**src/rtl/fetch_pkg.sv**
```systemverilog
// -----------------------------------------------------------------------------
// fetch_pkg
// Shared constants and types for the IF->ID fetch queue.
//   FQ_DEPTH / FQ_PTR_W : default queue depth and pointer width
//   fq_entry_t          : packed {pc, instr} queue entry
//   FQ_EMPTY_ENTRY      : all-zero entry shown on the ID side while empty
// -----------------------------------------------------------------------------
package fetch_pkg;

  localparam int FQ_DEPTH = 4;
  localparam int FQ_PTR_W = 2;

  typedef struct packed {
    logic [31:0] pc;
    logic [31:0] instr;
  } fq_entry_t;

  localparam fq_entry_t FQ_EMPTY_ENTRY = '0;

endpackage

```
**src/rtl/fetchq_mem.sv**
```systemverilog
// -----------------------------------------------------------------------------
// fetchq_mem
// DEPTH x W register array backing the fetch queue. No reset on storage;
// validity of each slot is tracked by the pointers/count in fetch_queue.
// Ports:
//   CLK      : rising-edge clock
//   i_we     : write enable (synchronous write)
//   i_waddr  : write slot
//   i_wdata  : write data
//   i_raddr  : read slot
//   o_rdata  : asynchronous read data
// -----------------------------------------------------------------------------
module fetchq_mem #(
  parameter int DEPTH = 4,
  parameter int PTR_W = 2,
  parameter int W     = 64
) (
  input  logic             CLK,
  input  logic             i_we,
  input  logic [PTR_W-1:0] i_waddr,
  input  logic [W-1:0]     i_wdata,
  input  logic [PTR_W-1:0] i_raddr,
  output logic [W-1:0]     o_rdata
);

  logic [W-1:0] r_mem [DEPTH];

  always_ff @(posedge CLK) begin
    if (i_we) r_mem[i_waddr] <= i_wdata;
  end

  assign o_rdata = r_mem[i_raddr];

endmodule

```
**src/rtl/fetch_queue.sv**
```systemverilog
// -----------------------------------------------------------------------------
// fetch_queue
// Decoupling instruction queue between IF and ID. Captures {PC, instruction}
// pairs from IF and presents them to ID in program order via valid/ready.
// A flush (taken branch) discards all queued entries.
//
// Optional feature (macro FETCHQ_BYPASS_EN): when the queue is empty, an
// incoming IF entry is forwarded combinationally to the ID outputs; if ID
// takes it in the same cycle it is never written into the queue.
//
// Ports:
//   CLK, RST        : clock, synchronous active-high reset
//   if_valid        : IF presents an entry
//   if_pc           : PC of the fetched instruction
//   if_instruction  : fetched instruction word
//   if_ready        : queue can accept a push (occupancy only)
//   flush           : discard all entries at the next edge
//   id_ready        : ID consumes the head entry
//   id_valid        : head entry valid
//   id_pc           : head PC (0 while empty)
//   id_instruction  : head instruction (0 while empty)
//   count           : occupancy 0..DEPTH
// -----------------------------------------------------------------------------
module fetch_queue
  import fetch_pkg::*;
#(
  parameter int DEPTH  = FQ_DEPTH,
  parameter int DATA_W = 32,
  parameter int PTR_W  = FQ_PTR_W
) (
  input  logic              CLK,
  input  logic              RST,
  input  logic              if_valid,
  input  logic [DATA_W-1:0] if_pc,
  input  logic [DATA_W-1:0] if_instruction,
  output logic              if_ready,
  input  logic              flush,
  input  logic              id_ready,
  output logic              id_valid,
  output logic [DATA_W-1:0] id_pc,
  output logic [DATA_W-1:0] id_instruction,
  output logic [PTR_W:0]    count
);

  localparam logic [PTR_W:0]   LP_FULL    = (PTR_W+1)'(DEPTH);
  localparam logic [PTR_W:0]   LP_CNT_ONE = (PTR_W+1)'(1);
  localparam logic [PTR_W-1:0] LP_PTR_ONE = PTR_W'(1);

  logic [PTR_W-1:0]    r_rd_ptr;
  logic [PTR_W-1:0]    r_wr_ptr;
  logic [PTR_W:0]      r_count;

  logic                w_stored;
  logic                w_bypass;
  logic                w_bypass_take;
  logic                w_push;
  logic                w_pop;
  logic [2*DATA_W-1:0] w_head;

  assign w_stored = (r_count != '0);
  assign if_ready = (r_count != LP_FULL);

`ifdef FETCHQ_BYPASS_EN
  assign w_bypass      = ~w_stored & if_valid & ~flush;
  assign w_bypass_take = w_bypass & id_ready;
`else
  assign w_bypass      = 1'b0;
  assign w_bypass_take = 1'b0;
`endif

  // A bypassed entry consumed directly by ID never touches the storage.
  assign w_push = if_valid & if_ready & ~flush & ~w_bypass_take;
  // Pop only moves the read pointer for entries actually stored.
  assign w_pop  = w_stored & id_ready & ~flush;

  fetchq_mem #(
    .DEPTH (DEPTH),
    .PTR_W (PTR_W),
    .W     (2*DATA_W)
  ) u_mem (
    .CLK     (CLK),
    .i_we    (w_push & ~RST),
    .i_waddr (r_wr_ptr),
    .i_wdata ({if_pc, if_instruction}),
    .i_raddr (r_rd_ptr),
    .o_rdata (w_head)
  );

  always_comb begin
    id_valid       = w_stored | w_bypass;
    id_pc          = '0;
    id_instruction = '0;
    if (w_stored) begin
      id_pc          = w_head[2*DATA_W-1:DATA_W];
      id_instruction = w_head[DATA_W-1:0];
    end else if (w_bypass) begin
      id_pc          = if_pc;
      id_instruction = if_instruction;
    end
  end

  assign count = r_count;

  // Pointers wrap naturally because DEPTH is a power of two.
  always_ff @(posedge CLK) begin
    if (RST || flush) begin
      r_rd_ptr <= '0;
      r_wr_ptr <= '0;
      r_count  <= '0;
    end else begin
      if (w_push) r_wr_ptr <= r_wr_ptr + LP_PTR_ONE;
      if (w_pop)  r_rd_ptr <= r_rd_ptr + LP_PTR_ONE;
      case ({w_push, w_pop})
        2'b10:   r_count <= r_count + LP_CNT_ONE;
        2'b01:   r_count <= r_count - LP_CNT_ONE;
        default: r_count <= r_count;
      endcase
    end
  end

endmodule
```
**config.mk**
```make
export PLATFORM = asap7
export DESIGN_NAME = fetch_queue
export DESIGN_NICKNAME = d
export VERILOG_FILES = /design/src/rtl/fetch_pkg.sv /design/src/rtl/fetchq_mem.sv /design/src/rtl/fetch_queue.sv
export SDC_FILE = /design/constraint.sdc
export NUM_CORES = 1
export LEC_CHECK = 0
export BUFFER_PORTS_ARGS = -buffer_cell BUFx3_ASAP7_75t_R
export CAP_MARGIN = 20
export CELL_PAD_IN_SITES_DETAIL_PLACEMENT = 0
export CELL_PAD_IN_SITES_GLOBAL_PLACEMENT = 1
export CORE_MARGIN = 1
export CORE_UTILIZATION = 40
export CORNER = WC
export DETAILED_ROUTE_END_ITERATION = 12
export PLACE_DENSITY_LB_ADDON = 0.1
export SLEW_MARGIN = 25
export SYNTH_ARGS = -nofsm -noshare
export SYNTH_HDL_FRONTEND = slang
export SYNTH_HIERARCHICAL = 1
export SYNTH_MINIMUM_KEEP_SIZE = 0
export SYNTH_SLANG_ARGS = --single-unit
```
**constraint.sdc**
```tcl
# times in ps, capacitances in fF
create_clock -name CLK -period 910 [get_ports CLK]
set_input_delay 136.5 -clock CLK [delete_from_list [all_inputs] [get_ports CLK]]
set_output_delay 136.5 -clock CLK [all_outputs]
set_load 5 [all_outputs]
```
==> qor.yml, run 1 <==
status: "complete, no violations"
required_ps: 774
start_util_pct: 40.8
finalMaxSlewViolations: 0
drive_gt1_share_pct: 34.0
cts_buffers: 17
diodes: 0
netSwitchingFraction_pct: 23.3
cts_setup_buffers: 0
synthCells: 1544
hold_buffers: 0
yosys.area.top_type: "DFFHQNx1"
io_buffers: 137
layout_commonest_cell: "DFFHQNx1"
m3_length_mm: 2.04
nets: 1664
synth_top_cells_by_area: "DFFHQNx1, OA21x2, AO21x1"
p_leak_nw: 2810
num_io_pins: 138
firstDrtPassIters: 4
htree_levels: 1
slew_headroom_pct: 31.2
rows: 79
critPathArrivalTime_ps: 628
finalWirelength_mm: 4.46
cts_root_buffer: "BUFx8"
rsz0062_at_grt: "false"
grt.total_usage_pct: 9.29
grt_max_degree: 95
worst-slew-pin-transition_ps: 220
syn_nets: 1613
clkTransAtPathRegs_ps: 23
fin_ws_ps: 146
syn_area_um2: 188
maxCapViolations: 0
clock_sinks: 263
synth-seq-cells: 263
drt_iter0_markers: 338
die_area_um2: 561
skew_ps: 10.1
r2r_slack_ps: 284
timing.final.crit_period_ps: 764
power.internal_w: 0.000515
synth-warning-count: 33
clock_latency_ps: 121
drc: 0
cts_resized: 0
core_area_um2: 461
power_w: 0.000676
overflow: 0
die_x_um: 23.7
grt_pass1_wl_mm: 6.73
ys_seq_area_share_pct: 40.8
hold_depth: 2
gp_congestion: 0.530
critPathKind: "flop to primary output"
wl_m2_mm: 2.04
r2r_cells: 7
fillers: 2428
multiInputGateArea_um2: 89.1
power_switching_w: 0.000158
viasPerCell: 7.58
worstHoldPathType: "input port to flop"
hold_violations: 0
dp_slack_ps: 276
routed-wl-m4_um: 264
ys_types: 27
synth_area_per_cell_um2: 0.122
clock_power_share_pct: 32.3
crit_fanout: 55
wire_per_inst_um: 2.53
peakVddDrop_v: 0.00170
crit_path_end_kind: "primary output"
final_cell_mix: "DFFHQNx1, INVx1, OA21x2"
regArea_um2: 76.7
fin_tns_setup_ps: 0
vias: 13400
p_seq_share_pct: 49.8
cts_buffer_depth: 3
ant_nets: 0
netlist.area_leader.share_pct: 40.8
setup_viol: 0
dr.max_layer_used: "M5"
p_comb_share_pct: 18.0
crit_path_start_kind: "flop"
area_growth_pct: 8.11
cts_tree: "built"
p_per_area_nw_per_um2: 3330
grt_pass1_vias: 12000
clock.fmax_mhz: 1310
die_h_um: 23.7
fin_crit_sh_pct: 84.0
dp.final_hpwl_mm: 2.53
sequential cells by signal, indices dropped and copies added, names as in the netlist:
signal	flops
count	3
r_rd_ptr	2
r_wr_ptr	2
u_mem/r_mem	256
layer usage:
metal	track usage, %	vias up
M7	0	-
M6	0	0
M5	1.81	0
M4	1.49	115
M3	18.0	593
M2	24.0	7399
M1	-	5250
synthesized netlist by cell type:
cell / instances
AND2x4: 1
XNOR2x2: 1
BUFx2: 81
OR2x2: 1
NAND3x2: 1
NOR3x1: 1
DFFHQNx1: 263
AND3x2: 1
OA21x2: 197
AO21x1: 193
OR4x1: 65
XNOR2x1: 1
AND4x1: 64
AOI21x1: 2
XOR2x1: 1
AND3x1: 5
OA211x2: 66
BUFx4f: 2
AOI22x1: 1
BUFx12f: 8
NAND2x1: 131
OR3x1: 66
INVx1: 206
BUFx3: 41
AND2x2: 69
NOR2x1: 67
BUFx6f: 9
final cells by class:
cell class / instances / area share [%]
Clock buffer: 28 / 3.39
Clock inverter: 1 / 0.0359
Inverter: 206 / 4.54
Multi-Input combinational cell: 934 / 43.9
Sequential cell: 263 / 37.7
Tap cell: 158 / 2.27
Timing Repair Buffer: 173 / 8.17
critical path, cell delays in order, from the launching register on:
cell,delay [ps]
DFFHQNx1,98
INVx4,94
BUFx5,113
NAND2x1,21
OA211x2,56
AO21x1,37
AND2x2,32
BUFx3,35
power groups by stage:
stage               Combinational, W  Clock, W  Sequential [W]
floorplan                  0.0000989         0        0.000344
global placement            0.000120         0        0.000345
detailed placement          0.000120         0        0.000345
CTS                         0.000121  0.000221        0.000337
global route                0.000128  0.000229        0.000338
finish                      0.000121  0.000218        0.000336
worst paths after layout:
kind                            from                  to
setup / recovery         r_rd_ptr[1]  id_instruction[19]
hold / removal             if_pc[18]  u_mem/r_mem[3][50]
setup reg to reg            count[0]  u_mem/r_mem[3][28]
hold reg to reg   u_mem/r_mem[1][53]  u_mem/r_mem[1][53]
cells by family (layout without fill, tap and decap cells):
family	count (synthesis)	after routing	share of synthesized area, %
compound gates	459	459	24.0
xor+xnor	3	3	0.272
buf+inv	347	408	11.8
flops	263	263	40.8
simple gates	472	472	23.2
stage by stage:
stage	std cells	utilization, %	hold WS [ps]	area, um^2
after CTS	1756	43.8	45.7	202
after floorplan	1544	-	98.8	188
after global routing	1763	44.1	45.6	203
after global placement	1723	42.1	100	194
final	1763	44.1	51.0	203
after detailed placement	1727	42.3	100	195
Power figures use the tool's default switching activity.
==> inputs of run 2 (changes only) <==
- clock period: 910 -> 780 ps (I/O delays scaled with it)
==> run 2 against run 1 <==
Final cell count up 0.40%. Clock power grew 25%. First-iteration DRC count down 13%. Power grew 19%. Combinational power up 17%. Critical path depth stayed put. Register-to-register slack worse by 160 ps. Die area unchanged. Largest cell class unchanged. Highest routed layer unchanged.
==> qor.yml, run 2 (synthesis gave the netlist of run 1 again) <==
hold_ws_ps: 29.9
clock_latency_ps: 121
cts_tree: "built"
nets: 1671
required_ps: 663
regArea_um2: 76.7
cts_resized: 0
clock.fmax_mhz: 1360
ant_nets: 0
hold_buffers: 0
critPathKind: "flop to primary output"
crit_family: "buffers and inverters"
cts_root_buffer: "BUFx8"
crit_fanout: 53
cp_common_cell: "BUFx3"
peakVddDrop_v: 0.00172
setup_viol: 0
drive_gt1_share_pct: 34.3
hold_violations: 0
endpoint: "id_instruction[4]"
maxCapViolations: 0
die_h_um: 23.7
drt_iter0_markers: 295
final_cell_mix: "DFFHQNx1, INVx1, OA21x2"
viasPerCell: 7.51
fillers: 2447
status: "complete, no violations"
vias: 13300
r2r-start: "count[0]"
grt.total_usage_pct: 9.34
overflow: 0
p_per_area_nw_per_um2: 3930
worst_hold_startpoint: "if_instruction[22]"
fin_crit_sh_pct: 94.1
r2r_slack_ps: 121
die_x_um: 23.7
finalMaxSlewViolations: 0
gp_congestion: 0.522
io_buffers: 137
worstHoldPathType: "input port to flop"
crit_buf_inv: 3
cts_setup_buffers: 0
crit_path_end_kind: "primary output"
clkTransAtPathRegs_ps: 25
die_area_um2: 561
finalWirelength_mm: 4.47
worst-slew-pin-transition_ps: 231
layout_commonest_cell: "DFFHQNx1"
cts_buffers: 17
wire_per_inst_um: 2.52
rsz0062_at_grt: "false"
dp.final_hpwl_mm: 2.63
skew_ps: 10.8
drc: 0
reg2reg_to: "u_mem/r_mem[3][24]"
top_register: "u_mem/r_mem"
p_leak_nw: 2860
timing.final.crit_period_ps: 734
num_io_pins: 138
rows: 79
multiInputGateArea_um2: 89.1
clock_sinks: 263
largest_reg_flops: 256
slew_headroom_pct: 27.7
grt_pass1_vias: 12100
diodes: 0
crit_path_max_incr_delay_ps: 99
htree_levels: 1
worstPathCellList: "INVx4 -> BUFx3 -> NAND2x1 -> OA211x2 -> AO21x1 -> AND2x2 -> BUFx3"
grt_pass1_wl_mm: 6.73
cp_slowest_cell: "DFFHQNx1"
path_depth: 7
crit_path_start_kind: "flop"
grt_max_degree: 65
cts_buffer_depth: 3
fin_tns_setup_ps: 0
r2r_cells: 7
area_growth_pct: 8.97
start_util_pct: 40.8
firstDrtPassIters: 4
crit_start: "r_rd_ptr[1]"
critPathArrivalTime_ps: 617
core_area_um2: 461
==> run 2: routing by layer <==
metal  vias up  global-route usage [%]  wire, um
M3         574                    18.3      2070
M1        5264                       -         -
M2        7343                    23.8      2000
M7           -                       0         0
M6           0                       0         0
M5           0                    1.73       115
M4         103                    1.68       279
==> run 2: cell type report <==
class                   count  share of cell area [%]
flip-flops and latches    263                    37.4
clock buffers              25                    3.57
repair buffers            180                    8.57
well taps                 158                    2.25
inverters                 206                    4.51
clock inverters             4                   0.142
multi-input cells         934                    43.5
==> run 2: through the flow <==
| step | worst slack, ps | utilization (%) | power [W] | cells | area (um^2) |
|---|---|---|---|---|---|
| floorplan | 333 | - | 0.000516 | 1544 | 188 |
| detailed placement | 138 | 42.6 | 0.000542 | 1737 | 196 |
| global placement | 144 | 42.2 | 0.000542 | 1728 | 195 |
| finish | 46.1 | 44.4 | 0.000805 | 1770 | 205 |
| global route | 17.3 | 44.4 | 0.000828 | 1770 | 205 |
| CTS | 44.0 | 44.3 | 0.000809 | 1766 | 204 |
==> run 2: how the worst min path moves through the flow <==
stage | slack [ps] | cells past startpoint | end
final | 30 | 2 | u_mem/r_mem[3][22]
after global routing | 25 | 2 | u_mem/r_mem[3][11]
after CTS | 26 | 2 | u_mem/r_mem[3][3]
after detailed placement | 100 | 2 | u_mem/r_mem[1][21]
after global placement | 100 | 2 | u_mem/r_mem[1][54]
after floorplan | 99 | 2 | u_mem/r_mem[1][0]
==> run 2: power breakdown <==
group / switching [W] / leakage (nW) / total, W / internal, W
Sequential: 0.0000118 / 793 / 0.000392 / 0.000380
Clock: 0.000114 / 163 / 0.000272 / 0.000158
Combinational: 0.0000597 / 1910 / 0.000141 / 0.0000790
Total: 0.000186 / 2860 / 0.000805 / 0.000616
==> run 2: worst register-to-register path, stage delays in order, from the launching register on <==
cell	delay (ps)
DFFHQNx1	127
NAND2x1	47
OA211x2	67
AND2x2	98
AND3x2	124
BUFx5	104
NOR2x1	44
AO21x1	38
==> inputs of run 3 (changes only) <==
==> constraint.sdc (replaced) <==
# times in ps, capacitances in fF
create_clock -name CLK -period 780 [get_ports CLK]
set_input_delay 78 -clock CLK [delete_from_list [all_inputs] [get_ports CLK]]
set_output_delay 78 -clock CLK [all_outputs]
set_load 5 [all_outputs]
==> run 3 against run 2 <==
Worst setup slack improved by 35 ps. First-iteration DRC count shrank 19%. Register-to-register slack gained 49 ps. Sequential power is essentially flat. Sequential share of layout area shrank 0.55 points. Fmax grew 5.0%. Via count up 3.1%. Die area is the same. Core utilization increased by 0.66 points. Global-route usage is 0.15 points higher. Combinational power increased by 3%. Non-clock buffer count grew 58. Critical path type unchanged. Critical endpoint is now id_pc[25]. Highest routed layer unchanged.
==> qor.yml, run 3 (synthesis gave the netlist of run 1 again) <==
largest_reg_flops: 256
required_ps: 702
maxCapViolations: 0
clock.fmax_mhz: 1430
timing.final.crit_period_ps: 699
ant_nets: 0
reg2reg_to: "u_mem/r_mem[3][54]"
hold_depth: 3
diodes: 0
final_cell_mix: "DFFHQNx1, INVx1, OA21x2"
nets: 1729
setup_viol: 0
finalWirelength_mm: 4.55
num_io_pins: 138
fin_tns_setup_ps: 0
hold_end: "u_mem/r_mem[3][5]"
grt_max_degree: 109
io_buffers: 137
r2r-start: "count[1]"
peakVddDrop_v: 0.00219
worst_hold_startpoint: "if_instruction[5]"
crit_path_start_kind: "flop"
area_growth_pct: 10.6
rsz0062_at_grt: "false"
cts_setup_buffers: 0
drt_iter0_markers: 239
core_area_um2: 461
m3_length_mm: 2.11
htree_levels: 1
viasPerCell: 7.49
worst-slew-pin-transition_ps: 206
cts_root_buffer: "BUFx8"
grt_pass1_vias: 12400
p_leak_nw: 2880
layout_commonest_cell: "DFFHQNx1"
finalMaxSlewViolations: 0
vias: 13700
cts_buffers: 17
crit_path_end_kind: "primary output"
cts_tree: "built"
post-place-cells: 1729
drive_gt1_share_pct: 36.6
start_util_pct: 40.8
top_register: "u_mem/r_mem"
die_h_um: 23.7
overflow: 0
routed-wl-m4_um: 257
worstHoldPathType: "input port to flop"
r2r_slack_ps: 171
fin_crit_sh_pct: 89.6
fin_ws_ps: 80.9
firstDrtPassIters: 3
drc: 0
grt_pass1_wl_mm: 6.85
p_per_area_nw_per_um2: 3750
cts_buffer_depth: 3
skew_ps: 11.6
critPathArrivalTime_ps: 621
hold_violations: 0
clock_sinks: 263
wire_per_inst_um: 2.49
critPathKind: "flop to primary output"
wl_m2_mm: 2.06
die_area_um2: 561
die_x_um: 23.7
cts_resized: 0
clock_latency_ps: 124
dp_slack_ps: 190
dp.final_hpwl_mm: 2.59
instances_no_fill: 1829
status: "complete, no violations"
clkTransAtPathRegs_ps: 22
crit_fanout: 38
grt.total_usage_pct: 9.50
gp_congestion: 0.529
rows: 79
slew_headroom_pct: 35.7
r2r_cells: 7
-- run 3: cell types whose count changed in the layout (fill, tap and decap cells not counted) --
cell     previous run  this run
BUFx2              12        76
BUFx10              7         0
BUFx24              4         1
BUFx16f            16        18
BUFx12f             0         1
BUFx3             142       143
BUFx5               8         9
BUFx6f             10         9
INVx8               0         1
-- run 3: power by group --
group          total, W  internal [W]  switching [W]
Clock          0.000243      0.000128       0.000114
Combinational  0.000145     0.0000818      0.0000611
Sequential     0.000392      0.000380      0.0000119
Total          0.000780      0.000590       0.000188
-- run 3: worst max path at each step --
| stage | end | slack [ps] | from |
|---|---|---|---|
| after global placement | id_instruction[8] | 202 | r_rd_ptr[1] |
| after global routing | id_pc[27] | 51 | r_rd_ptr[0] |
| after floorplan | u_mem/r_mem[1][10] | 333 | count[0] |
| after CTS | id_pc[12] | 65 | r_rd_ptr[1] |
| after detailed placement | u_mem/r_mem[3][54] | 190 | count[1] |
| final | id_pc[25] | 81 | r_rd_ptr[0] |
-- run 3: routing by layer --
metal	vias up	share of wire [%]	GRT usage [%]
M2	7633	45	23.9
M7	-	0	0
M6	0	0	0
M3	581	46	18.9
M4	106	5.7	1.55
M1	5381	-	-
M5	0	2.8	1.89
-- run 3: area by class of cell --
class	count	area [um^2]
fillers	2441	253
repair buffers	238	21.7
clock inverters	5	0.437
well taps	158	4.61
flip-flops and latches	263	76.7
inverters	206	9.23
clock buffers	25	6.09
multi-input cells	934	89.1
-- run 3: critical path, cell delays in order, from the launching register on --
cell and delay, ps:
DFFHQNx1 96, INVx2 84, INVx3 88, BUFx5 95, AO21x1 49, AND2x2 31
BUFx3 36
-- run 3: what timing repair did --
action | CTS | global route
endpoints found under the setup margin | 0 | 0
hold buffers | 64 | 0
endpoints found under the hold margin | 64 | 0
-- run 3: per-stage QoR --
step / utilization, % / hold slack (ps) / total power, W / instance area (um^2)
global placement: 42.2 / 100 / 0.000542 / 195
detailed placement: 42.3 / 100 / 0.000542 / 195
CTS: 44.7 / 8.91 / 0.000784 / 206
global route: 45.1 / 8.16 / 0.000802 / 208
floorplan: - / 90.7 / 0.000516 / 188
finish: 45.1 / 14.7 / 0.000780 / 208
